==> src/rtl/vga_timing_gen_if.sv <==
// Raster timing bundle from the timing generator to the pixel generator.
interface vga_timing_gen_if #(
  parameter int CNT_W   = 10,
  parameter int FRAME_W = 8
);
  logic               hsync;
  logic               vsync;
  logic               de;
  logic [CNT_W-1:0]   x;
  logic [CNT_W-1:0]   y;
  logic               line_start;
  logic               frame_start;
  logic [FRAME_W-1:0] frame_count;

  modport master (output hsync, vsync, de, x, y, line_start, frame_start, frame_count);
  modport slave  (input  hsync, vsync, de, x, y, line_start, frame_start, frame_count);
endinterface

==> src/rtl/vga_timing_gen.sv <==
// Parametrised VGA raster timing generator: h/v counters, registered region
// decode, and a uniform output delay line of 1+PIPE_DLY stages.
module vga_timing_gen #(
  parameter int H_ACTIVE  = 640,
  parameter int H_FP      = 16,
  parameter int H_SYNC    = 96,
  parameter int H_BP      = 48,
  parameter int V_ACTIVE  = 480,
  parameter int V_FP      = 10,
  parameter int V_SYNC    = 2,
  parameter int V_BP      = 33,
  parameter bit HSYNC_POL = 1'b0,
  parameter bit VSYNC_POL = 1'b0,
  parameter int CNT_W     = 10,
  parameter int FRAME_W   = 8,
  parameter int PIPE_DLY  = 0
) (
  input  logic             pixel_clk,
  input  logic             reset,
  input  logic             run,
  vga_timing_gen_if.master vo
);
  localparam int H_TOT  = H_ACTIVE + H_FP + H_SYNC + H_BP;
  localparam int V_TOT  = V_ACTIVE + V_FP + V_SYNC + V_BP;
  localparam int HS_BEG = H_ACTIVE + H_FP;
  localparam int HS_END = HS_BEG + H_SYNC;
  localparam int VS_BEG = V_ACTIVE + V_FP;
  localparam int VS_END = VS_BEG + V_SYNC;
  localparam logic [CNT_W-1:0] H_LAST = CNT_W'(H_TOT - 1);
  localparam logic [CNT_W-1:0] V_LAST = CNT_W'(V_TOT - 1);

  if ((H_TOT - 1) > ((1 << CNT_W) - 1) || (V_TOT - 1) > ((1 << CNT_W) - 1) ||
      PIPE_DLY < 0 || PIPE_DLY > 4) begin : g_bad_cfg
    $error("vga_timing_gen: counter width too small or PIPE_DLY out of 0..4");
  end

  typedef struct packed {
    logic               hsync;
    logic               vsync;
    logic               de;
    logic [CNT_W-1:0]   x;
    logic [CNT_W-1:0]   y;
    logic               line_start;
    logic               frame_start;
    logic [FRAME_W-1:0] frame_count;
  } vout_t;

  localparam vout_t IDLE = '{hsync: ~HSYNC_POL, vsync: ~VSYNC_POL, de: 1'b0,
                             x: '0, y: '0, line_start: 1'b0, frame_start: 1'b0,
                             frame_count: '0};

  logic [CNT_W-1:0]   h_q, h_d, v_q, v_d;
  logic [FRAME_W-1:0] fc_q, fc_d;
  vout_t              st_d;
  vout_t [PIPE_DLY:0] st_q;
  int unsigned        h_i, v_i;

  assign h_i = 32'(h_q);
  assign v_i = 32'(v_q);

  always_comb begin
    h_d  = h_q;
    v_d  = v_q;
    fc_d = fc_q;
    st_d = IDLE;
    // frame_count is carried through even when idle so a stop never zeroes it
    st_d.frame_count = fc_q;
    if (!run) begin
      h_d = '0;
      v_d = '0;
    end else begin
      st_d.hsync       = (h_i >= HS_BEG && h_i < HS_END) ? HSYNC_POL : ~HSYNC_POL;
      st_d.vsync       = (v_i >= VS_BEG && v_i < VS_END) ? VSYNC_POL : ~VSYNC_POL;
      st_d.de          = (h_i < H_ACTIVE) && (v_i < V_ACTIVE);
      st_d.x           = h_q;
      st_d.y           = v_q;
      st_d.line_start  = (h_q == '0);
      st_d.frame_start = (h_q == '0) && (v_q == '0);
      if (h_q == H_LAST) begin
        h_d = '0;
        if (v_q == V_LAST) begin
          v_d  = '0;
          fc_d = fc_q + 1'b1;
        end else begin
          v_d = v_q + 1'b1;
        end
      end else begin
        h_d = h_q + 1'b1;
      end
    end
  end

  always_ff @(posedge pixel_clk or posedge reset) begin
    if (reset) begin
      h_q  <= '0;
      v_q  <= '0;
      fc_q <= '0;
      st_q <= {(PIPE_DLY+1){IDLE}};
    end else begin
      h_q     <= h_d;
      v_q     <= v_d;
      fc_q    <= fc_d;
      st_q[0] <= st_d;
      for (int i = 1; i <= PIPE_DLY; i++) st_q[i] <= st_q[i-1];
    end
  end

  assign vo.hsync       = st_q[PIPE_DLY].hsync;
  assign vo.vsync       = st_q[PIPE_DLY].vsync;
  assign vo.de          = st_q[PIPE_DLY].de;
  assign vo.x           = st_q[PIPE_DLY].x;
  assign vo.y           = st_q[PIPE_DLY].y;
  assign vo.line_start  = st_q[PIPE_DLY].line_start;
  assign vo.frame_start = st_q[PIPE_DLY].frame_start;
  assign vo.frame_count = st_q[PIPE_DLY].frame_count;
endmodule

==> src/flat_wrapper.sv <==
// flat-port wrapper written by rule: the top's interface ports become plain ports
module vga_timing_gen_flat 
#(
  parameter int H_ACTIVE  = 640,
  parameter int H_FP      = 16,
  parameter int H_SYNC    = 96,
  parameter int H_BP      = 48,
  parameter int V_ACTIVE  = 480,
  parameter int V_FP      = 10,
  parameter int V_SYNC    = 2,
  parameter int V_BP      = 33,
  parameter bit HSYNC_POL = 1'b0,
  parameter bit VSYNC_POL = 1'b0,
  parameter int CNT_W     = 10,
  parameter int FRAME_W   = 8,
  parameter int PIPE_DLY  = 0
)
  (pixel_clk, reset, run, vo_hsync, vo_vsync, vo_de, vo_x, vo_y, vo_line_start, vo_frame_start, vo_frame_count);
  vga_timing_gen_if #(.CNT_W(CNT_W), .FRAME_W(FRAME_W)) vo_i ();
  input  logic pixel_clk;
  input  logic reset;
  input  logic run;
  output wire logic [$bits(vo_i.hsync)-1:0] vo_hsync;
  output wire logic [$bits(vo_i.vsync)-1:0] vo_vsync;
  output wire logic [$bits(vo_i.de)-1:0] vo_de;
  output wire logic [$bits(vo_i.x)-1:0] vo_x;
  output wire logic [$bits(vo_i.y)-1:0] vo_y;
  output wire logic [$bits(vo_i.line_start)-1:0] vo_line_start;
  output wire logic [$bits(vo_i.frame_start)-1:0] vo_frame_start;
  output wire logic [$bits(vo_i.frame_count)-1:0] vo_frame_count;
  assign vo_hsync = vo_i.hsync;
  assign vo_vsync = vo_i.vsync;
  assign vo_de = vo_i.de;
  assign vo_x = vo_i.x;
  assign vo_y = vo_i.y;
  assign vo_line_start = vo_i.line_start;
  assign vo_frame_start = vo_i.frame_start;
  assign vo_frame_count = vo_i.frame_count;
  vga_timing_gen #(.H_ACTIVE(H_ACTIVE), .H_FP(H_FP), .H_SYNC(H_SYNC), .H_BP(H_BP), .V_ACTIVE(V_ACTIVE), .V_FP(V_FP), .V_SYNC(V_SYNC), .V_BP(V_BP), .HSYNC_POL(HSYNC_POL), .VSYNC_POL(VSYNC_POL), .CNT_W(CNT_W), .FRAME_W(FRAME_W), .PIPE_DLY(PIPE_DLY)) u_core (.pixel_clk(pixel_clk), .reset(reset), .run(run), .vo(vo_i));
endmodule
==> config.mk <==
export PLATFORM = ihp-sg13g2
export DESIGN_NAME = vga_timing_gen_flat
export DESIGN_NICKNAME = d
export VERILOG_FILES = /design/src/rtl/vga_timing_gen_if.sv /design/src/rtl/vga_timing_gen.sv /design/src/flat_wrapper.sv
export SDC_FILE = /design/constraint.sdc
export NUM_CORES = 1
export LEC_CHECK = 0
export ABC_AREA = 1
export BUFFER_PORTS_ARGS = -buffer_cell sg13g2_buf_2
export CORE_MARGIN = 25
export CORE_UTILIZATION = 23
export DETAILED_ROUTE_END_ITERATION = 10
export SLEW_MARGIN = 0
export SYNTH_ARGS = -nofsm -noshare
export SYNTH_HDL_FRONTEND = slang
export SYNTH_SLANG_ARGS = --single-unit
==> constraint.sdc <==
create_clock -name pixel_clk -period 4.6 [get_ports pixel_clk]
set_input_delay 0.69 -clock pixel_clk [delete_from_list [all_inputs] [get_ports pixel_clk]]
set_output_delay 0.69 -clock pixel_clk [all_outputs]
set_load 0.02 [all_outputs]
==> impl_metrics.yaml, run 1 <==
timing:
  setup_ws_ns: 3.03
  max_slew.worst_pin.slew_ns: 0.268
  min_period_ns: 1.57
  fmax_mhz: 639
  fin_hold_ws_ns: 0.220
  slew_headroom_pct: 89.3
  grt_setup_unrepaired: "no"
  fin_crit_sh_pct: 34.0
  hold_viol: 0
  drv_slew: 0
  finalSetupViolCount: 0
  tns_ns: 0
  fin_worst_skew_ns: 0.00762
  fanout_violations: 1
pwr:
  irDropWorstVdd_mv: 2.40
  leakage_nw: 911
  powerDensity_mw_per_mm2: 254
routing:
  viasPerCell: 5.61
  drt_iter0_drc: 74
  dr.pass1.iters: 4
  vias: 1885
  drc: 0
  wl_metal4_um: 132
  wl_per_cell_um: 24.3
  detail-route-antenna-nets: 0
  routed_wl_mm: 8.16
  wl_metal3_mm: 3.48
  wl_metal2_mm: 4.54
run_status:
  violations: "max-fanout violations"
  status: "finished, violations left"
cells_and_area:
  nFillCells: 1322
  area_growth_pct: 23.5
  regArea_sq_mm: 0.00299
  final_util_pct: 29.2
  post-route-cell-area_sq_mm: 0.00581
  drive_gt1_share_pct: 17.9
  multi_input_area_sq_mm: 0.00136
  finalNetCount: 338
  num_antenna_cells: 0
logic_synthesis:
  syn_inst: 271
  ys_types: 22
  avgSynthCellArea_sq_um: 17.3
  syn_area_sq_mm: 0.00470
  synth-seq-cells: 61
  yosysWarnings: 1
  ys_seq_area_share_pct: 63.6
  synth_fp_nets: 274
placement:
  hpwl_mm: 6.33
  place.gp.congestion: 0.497
  post-place-ws_ns: 2.74
  dpl-instance-area_sq_mm: 0.00504
  io_buffers: 35
critical_path:
  reg2regPathDepth: 7
  arrival_ns: 1.69
  worst_setup_path_end_kind: "asynchronous set/reset pin"
  required_ns: 4.72
  start_kind: "primary input"
  r2r-start: "u_core.h_q[0]"
  regToRegEndpoint: "u_core.v_q[4]"
  critical_path_class: "in -> async"
  ff2ff_setup_slack_ns: 3.28
  path_max_fanout: 7
floorplanning:
  die_w_um: 193
  start_util_pct: 23.7
  ios: 36
  dieArea_sq_mm: 0.0372
  row_count: 37
  die_h_um: 193
  core_region_area_sq_mm: 0.0199
  tapCellCount: 0
clocking:
  cts_resized: 0
  cts_tree: "done"
  cts.sinks: 61
  cts_setup_buffers: 0
  postCtsHoldBufs: 0
  cts.path.max_buffers: 2
  clkTransAtPathRegs_ns: 0.03
  clk_latency_ns: 0.29
  numCtsBuffers: 17
  htree_levels: 4
  root_buffer: "buf_8"
grt:
  grt.total_usage_pct: 3.18
  grt_pass1_vias: 1975
  gr-total-overflow: 0
  grt_max_degree: 17
  grt_pass1_wl_mm: 12.9
  antenna_found_initial: 0
hold_path:
  hold_path_end: "u_core.vo.frame_count[7]"
  worstHoldStart: "u_core.fc_q[7]"
  hold_class: "reg -> reg"
  hold_depth: 0
flow_run:
  maxCapViolCount: 0
-- how the worst max path moves through the flow --
stage,depth (start not counted),slack (ns),startpoint,end
after global placement,6,2.79,reset,u_core.v_q[8]
final,6,3.03,reset,u_core.v_q[5]
after floorplan,1,2.63,reset,u_core.fc_q[0]
after CTS,6,3.03,reset,u_core.v_q[8]
after detailed placement,6,2.74,reset,u_core.v_q[8]
after global routing,6,2.96,reset,u_core.v_q[0]
-- layer usage --
metal	GRT usage, %	vias to the layer above	share of wire [%]
Metal5	0	-	0
Metal4	0.0364	0	1.6
Metal3	4.74	26	43
Metal2	8.33	837	56
Metal1	-	1022	-
-- power breakdown --
group	total (mW)	internal, mW	switching, mW
combinational	0.0325	0.00970	0.0227
sequential	0.734	0.730	0.00418
clock	0.708	0.521	0.186
-- final cells by class --
class	instances	share of cell area, %
Clock buffer	17	12.9
Clock inverter	3	0.281
Inverter	48	4.56
Multi-Input combinational cell	156	23.3
Sequential cell	61	51.5
Timing Repair Buffer	51	7.47
-- sequential cells by signal, summed over array words and instances (netlist names) --
signal                 cells
u_core.vo.de               1
u_core.vo.vsync            1
u_core.vo.frame_start      1
u_core.vo.x               10
u_core.vo.frame_count      8
u_core.vo.hsync            1
u_core.vo.y               10
u_core.h_q                10
u_core.v_q                10
u_core.fc_q                8
u_core.vo.line_start       1
-- worst max-delay path, cell delays in order --
cell	delay, ns
buf_2	0.06
inv_1	0.12
buf_1	0.20
buf_1	0.19
buf_1	0.21
buf_1	0.21
-- synth_stat cells --
master    number  area (sq um)
a21oi_1       11          99.8
a21oi_2        1          14.5
and3_1         1          12.7
buf_1          3          21.8
buf_8          3          70.8
dfrbpq_1      61          2990
inv_1         46           250
inv_2          2          14.5
nand2_1       55           399
nand2_2        1          10.9
nand2b_1       1          9.07
nand3_1       13           118
nand3b_1       2          25.4
nand4_1        2          21.8
nor2_1        27           196
nor2_2         1          10.9
nor2b_1        3          27.2
nor3_1        15           136
nor3_2         3          49.0
o21ai_1       12           109
xnor2_1        3          43.5
xor2_1         5          72.6
-- cell usage in the layout (no fill, tap or decap) --
cell type and instances:
nor3_1 15, nor2_1 27, nor3_2 3, inv_1 49, nand3_1 13, and3_1 1, a21oi_1 11, buf_1 16
xnor2_1 3, inv_2 2, nor2_2 1, nand4_1 2, buf_16 16, buf_2 35, a21oi_2 1, xor2_1 5
o21ai_1 12, nor2b_1 3, nand2_1 55, nand3b_1 2, dfrbpq_1 61, nand2_2 1, buf_8 1, nand2b_1 1
-- kinds of logic (layout without fill, tap and decap cells) --
| kind of cell | after synthesis | after routing | synth area share (%) |
|---|---|---|---|
| AOI/OAI and AO/OA | 24 | 24 | 4.75 |
| buffers and inverters | 54 | 119 | 7.60 |
| xor gates and xnor gates | 8 | 8 | 2.47 |
| DFF | 61 | 61 | 63.6 |
| and+or+nand+nor | 124 | 124 | 21.6 |
-- metrics by stage --
stage                     cells  power [mW]
after floorplan             271       0.762
after global placement      316       0.773
after detailed placement    316       0.773
after CTS                   336        1.49
after global routing        336        1.51
final                       336        1.47
No activity file was read; power rests on OpenSTA's default activity.
==> run 2, diff against run 1 <==
==> constraint.sdc (replaced) <==
create_clock -name pixel_clk -period 1.4 [get_ports pixel_clk]
set_input_delay 0.21 -clock pixel_clk [delete_from_list [all_inputs] [get_ports pixel_clk]]
set_output_delay 0.21 -clock pixel_clk [all_outputs]
set_load 0.02 [all_outputs]
==> impl_metrics.yaml, run 2 (synthesis results as in run 1) <==
run_status:
  status: "finished, violations left"
  violations: "max-fanout violations"
critical_path:
  start_kind: "flip-flop"
  crit_start: "u_core.h_q[8]"
  required_ns: 1.55
  path_buf_inv: 2
  r2r-start: "u_core.h_q[8]"
  ff2ff_setup_slack_ns: 0.17
  path_cells: "nand2_1 > nor3_1 > nand2_2 > nor2_2 > inv_2 > buf_1 > o21ai_1"
  arrival_ns: 1.38
  path_max_fanout: 8
  crit_slowest_cell: "dfrbpq_1"
  regToRegEndpoint: "u_core.fc_q[2]"
  crit_family: "simple AND/OR/NAND/NOR gates"
  reg2regPathDepth: 7
  cpPeakStageDelay_ns: 0.23
  worst_setup_path_end_kind: "flip-flop"
  critical_path_class: "reg -> reg"
timing:
  fin_worst_skew_ns: 0.00414
  drv_slew: 0
  tns_ns: 0
  fmax_mhz: 814
  max_slew.worst_pin.slew_ns: 0.238
  finalSetupViolCount: 0
  fanout_violations: 1
  slew_headroom_pct: 90.5
  min_period_ns: 1.23
  hold_viol: 0
  grt_setup_unrepaired: "no"
  fin_crit_sh_pct: 87.8
routing:
  dr.pass1.iters: 4
  drt_iter0_drc: 95
  detail-route-antenna-nets: 0
  drc: 0
  vias: 1905
  viasPerCell: 5.60
  wl_per_cell_um: 24.1
  routed_wl_mm: 8.20
clocking:
  postCtsHoldBufs: 0
  cts_setup_buffers: 0
  cts_tree: "done"
  cts.sinks: 61
  numCtsBuffers: 17
  clk_latency_ns: 0.29
  htree_levels: 4
  clkTransAtPathRegs_ns: 0.03
  cts.path.max_buffers: 2
  root_buffer: "buf_8"
  cts_resized: 0
cells_and_area:
  drive_gt1_share_pct: 18.5
  post-route-cell-area_sq_mm: 0.00584
  mostFrequentLayoutCells: "61 x dfrbpq_1, 55 x nand2_1, 48 x inv_1"
  finalNetCount: 342
  num_antenna_cells: 0
  layout_commonest_cell: "dfrbpq_1"
  area_growth_pct: 24.3
placement:
  place.gp.congestion: 0.492
  hpwl_mm: 6.19
  dpl-instance-area_sq_mm: 0.00508
  io_buffers: 35
floorplanning:
  start_util_pct: 23.7
  dieArea_sq_mm: 0.0372
  die_h_um: 193
  core_region_area_sq_mm: 0.0199
  row_count: 37
  tapCellCount: 0
  die_w_um: 193
  ios: 36
grt:
  grt_max_degree: 17
  grt.total_usage_pct: 3.20
  antenna_found_initial: 0
  grt_pass1_vias: 1928
  grt_pass1_wl_mm: 12.6
  gr-total-overflow: 0
pwr:
  leakage_nw: 909
  irDropWorstVdd_mv: 11.6
  powerDensity_mw_per_mm2: 830
flow_run:
  maxCapViolCount: 0
hold_path:
  hold_class: "in -> async"
==> run 2: worst max-delay path by stage <==
| stage | end | cells past startpoint |
|---|---|---|
| finish | u_core.fc_q[2] | 7 |
| global route | u_core.fc_q[2] | 7 |
| CTS | u_core.fc_q[2] | 7 |
| detailed placement | u_core.fc_q[1] | 7 |
| global placement | u_core.v_q[0] | 7 |
| floorplan | u_core.fc_q[6] | 7 |
==> run 2: final cells by class <==
class | instances | area, sq um
Sequential cell | 61 | 2990
Fill cell | 1328 | 14000
Clock buffer | 17 | 749
Clock inverter | 3 | 16.3
Inverter | 48 | 267
Timing Repair Buffer | 55 | 466
Multi-Input combinational cell | 156 | 1360
==> run 2: routing by layer <==
layer / global-route usage [%] / routed length, um / vias to the layer above
Metal5: 0 / 0 / -
Metal4: 0 / 110 / 0
Metal3: 4.81 / 3440 / 37
Metal2: 8.41 / 4640 / 837
Metal1: - / - / 1031
==> run 2: power by group <==
| group | internal [mW] | switching (mW) | total (mW) |
|---|---|---|---|
| Sequential | 2.40 | 0.0129 | 2.41 |
| Clock | 1.71 | 0.617 | 2.33 |
| Combinational | 0.0335 | 0.0762 | 0.110 |
| Total | 4.14 | 0.706 | 4.85 |
==> run 2: stage by stage <==
step | instances | power, mW | hold WS, ns | util (%) | setup WS, ns
5_1_grt | 340 | 4.98 | 0.162 | 29.4 | 0.0479
6_report | 340 | 4.85 | 0.165 | 29.4 | 0.171
2_1_floorplan | 271 | 2.50 | 0.203 | - | 0.396
3_3_place_gp | 320 | 2.54 | 0.209 | 25.5 | 0.246
4_1_cts | 340 | 4.89 | 0.165 | 29.4 | 0.180
3_5_place_dp | 320 | 2.54 | 0.211 | 25.5 | 0.205
==> run 3, diff against run 2 <==
--- a/config.mk
+++ b/config.mk
@@ -7,6 +7,7 @@
 export LEC_CHECK = 0
 export ABC_AREA = 1
 export BUFFER_PORTS_ARGS = -buffer_cell sg13g2_buf_2
+export CORE_ASPECT_RATIO = 0.7
 export CORE_MARGIN = 25
 export CORE_UTILIZATION = 23
 export DETAILED_ROUTE_END_ITERATION = 10
==> constraint.sdc (replaced) <==
create_clock -name pixel_clk -period 1.1 [get_ports pixel_clk]
set_input_delay 0.165 -clock pixel_clk [delete_from_list [all_inputs] [get_ports pixel_clk]]
set_output_delay 0.165 -clock pixel_clk [all_outputs]
set_load 0.02 [all_outputs]
==> impl_metrics.yaml, run 3 (synthesis results as in run 1) <==
clocking:
  cts.path.max_buffers: 2
  cts.sinks: 61
  cts_tree: "done"
  root_buffer: "buf_8"
  clkTransAtPathRegs_ns: 0.03
  htree_levels: 4
  numCtsBuffers: 17
  clk_latency_ns: 0.29
floorplanning:
  core_region_area_sq_mm: 0.0200
  die_h_um: 170
  die_w_um: 221
  row_count: 31
  dieArea_sq_mm: 0.0375
  ios: 36
  tapCellCount: 0
  start_util_pct: 23.5
critical_path:
  worst_setup_path_end_kind: "flip-flop"
  path_max_fanout: 5
  r2r-start: "u_core.h_q[1]"
  start_kind: "flip-flop"
  reg2regPathDepth: 7
  ff2ff_setup_slack_ns: 0.06
  critical_path_class: "reg -> reg"
  required_ns: 1.27
  regToRegEndpoint: "u_core.v_q[2]"
  arrival_ns: 1.22
timing:
  setup_ws_ns: 0.0566
  fmax_mhz: 958
  hold_viol: 0
  drv_slew: 0
  min_period_ns: 1.04
  grt_setup_unrepaired: "yes"
  finalSetupViolCount: 0
  tns_ns: 0
  fanout_violations: 1
  slew_headroom_pct: 89.8
  max_slew.worst_pin.slew_ns: 0.256
  fin_hold_ws_ns: 0.121
  fin_crit_sh_pct: 94.9
  fin_worst_skew_ns: 0.00812
cells_and_area:
  mostFrequentLayoutCells: "52 x dfrbpq_1, 49 x nand2_1, 46 x inv_1"
  area_growth_pct: 32.5
  post-route-cell-area_sq_mm: 0.00623
  num_antenna_cells: 0
  layout_commonest_cell: "dfrbpq_1"
  final_util_pct: 31.2
  drive_gt1_share_pct: 25.4
  final_cells: 374
  finalNetCount: 376
  nFillCells: 1305
pwr:
  leakage_nw: 900
  irDropWorstVdd_mv: 37.3
  power_mw: 6.22
  powerDensity_mw_per_mm2: 999
routing:
  wl_metal2_mm: 4.65
  wl_per_cell_um: 23.8
  routed_wl_mm: 8.91
  detail-route-antenna-nets: 0
  wl_metal4_um: 78
  drc: 0
  vias: 2054
  viasPerCell: 5.49
  drt_iter0_drc: 78
  wl_metal3_mm: 4.17
  dr.pass1.iters: 4
flow_run:
  maxCapViolCount: 0
grt:
  gr-total-overflow: 0
  grt.total_usage_pct: 3.36
  grt_pass1_wl_mm: 13.8
  grt_pass1_vias: 2202
  antenna_found_initial: 0
  grt_max_degree: 17
placement:
  post-place-ws_ns: -0.0294
  io_buffers: 35
  dpl-instance-area_sq_mm: 0.00525
  dp_cells: 341
  hpwl_mm: 6.66
  place.gp.congestion: 0.489
hold_path:
  hold_depth: 3
  hold_path_end: "u_core.vo.de"
  worstHoldStart: "run"
  hold_class: "in -> reg"
run_status:
  status: "finished, violations left"
  violations: "max-fanout violations"
[run 3: changes by cell type in the layout (fill, tap and decap cells not counted), moves of 4 or more]
cell / delta
buf_2: +4
dfrbpq_2: +9
nor2_2: +5
buf_1: +26
nand2_1: -6
nor2_1: -5
dfrbpq_1: -9
nand2_2: +6
[run 3: layout make-up]
class                      instances  area, sq um  share of cell area, %
inverter                          48          270                   4.34
timing repair buffer              89          777                   12.5
clock inverter                     3         16.3                  0.262
sequential                        61         3000                   48.3
clock buffer                      17          749                   12.0
multi-input combinational        156         1410                   22.6
[run 3: what timing repair did]
action / 4_1_cts / 5_1_grt
hold buffers: 0 / 0
endpoints found under the setup margin: 5 / 18
setup buffers: 0 / 13
gates resized for setup: 1 / 28
pin swaps: 0 / 11
[run 3: report_power, final]
| group | switching, mW | internal [mW] | total [mW] |
|---|---|---|---|
| Combinational | 0.106 | 0.0620 | 0.168 |
| Clock | 0.798 | 2.18 | 2.98 |
| Sequential | 0.0148 | 3.06 | 3.07 |
| Total | 0.919 | 5.30 | 6.22 |
[run 3: worst max-delay path by stage]
stage | from | to | cells after the start
2_1_floorplan | u_core.h_q[8] | u_core.fc_q[6] | 7
3_3_place_gp | u_core.h_q[2] | u_core.v_q[6] | 7
3_5_place_dp | u_core.h_q[6] | u_core.fc_q[3] | 8
4_1_cts | u_core.v_q[0] | u_core.fc_q[3] | 8
5_1_grt | u_core.h_q[1] | u_core.fc_q[3] | 7
6_report | u_core.h_q[1] | u_core.v_q[2] | 7
[run 3: metal layers]
layer	part of all wire, %	vias to the layer above	GRT usage (%)
Metal4	0.88	2	0
Metal3	47	35	5.89
Metal2	52	923	7.72
Metal1	-	1094	-
Metal5	0.090	-	0
[run 3: critical path, cell delays in order (launching register included)]
cell	delay [ns]
dfrbpq_2	0.19
nand3_1	0.13
nor3_2	0.14
buf_2	0.14
a21oi_2	0.09
buf_4	0.11
a21oi_1	0.07
a21oi_1	0.04
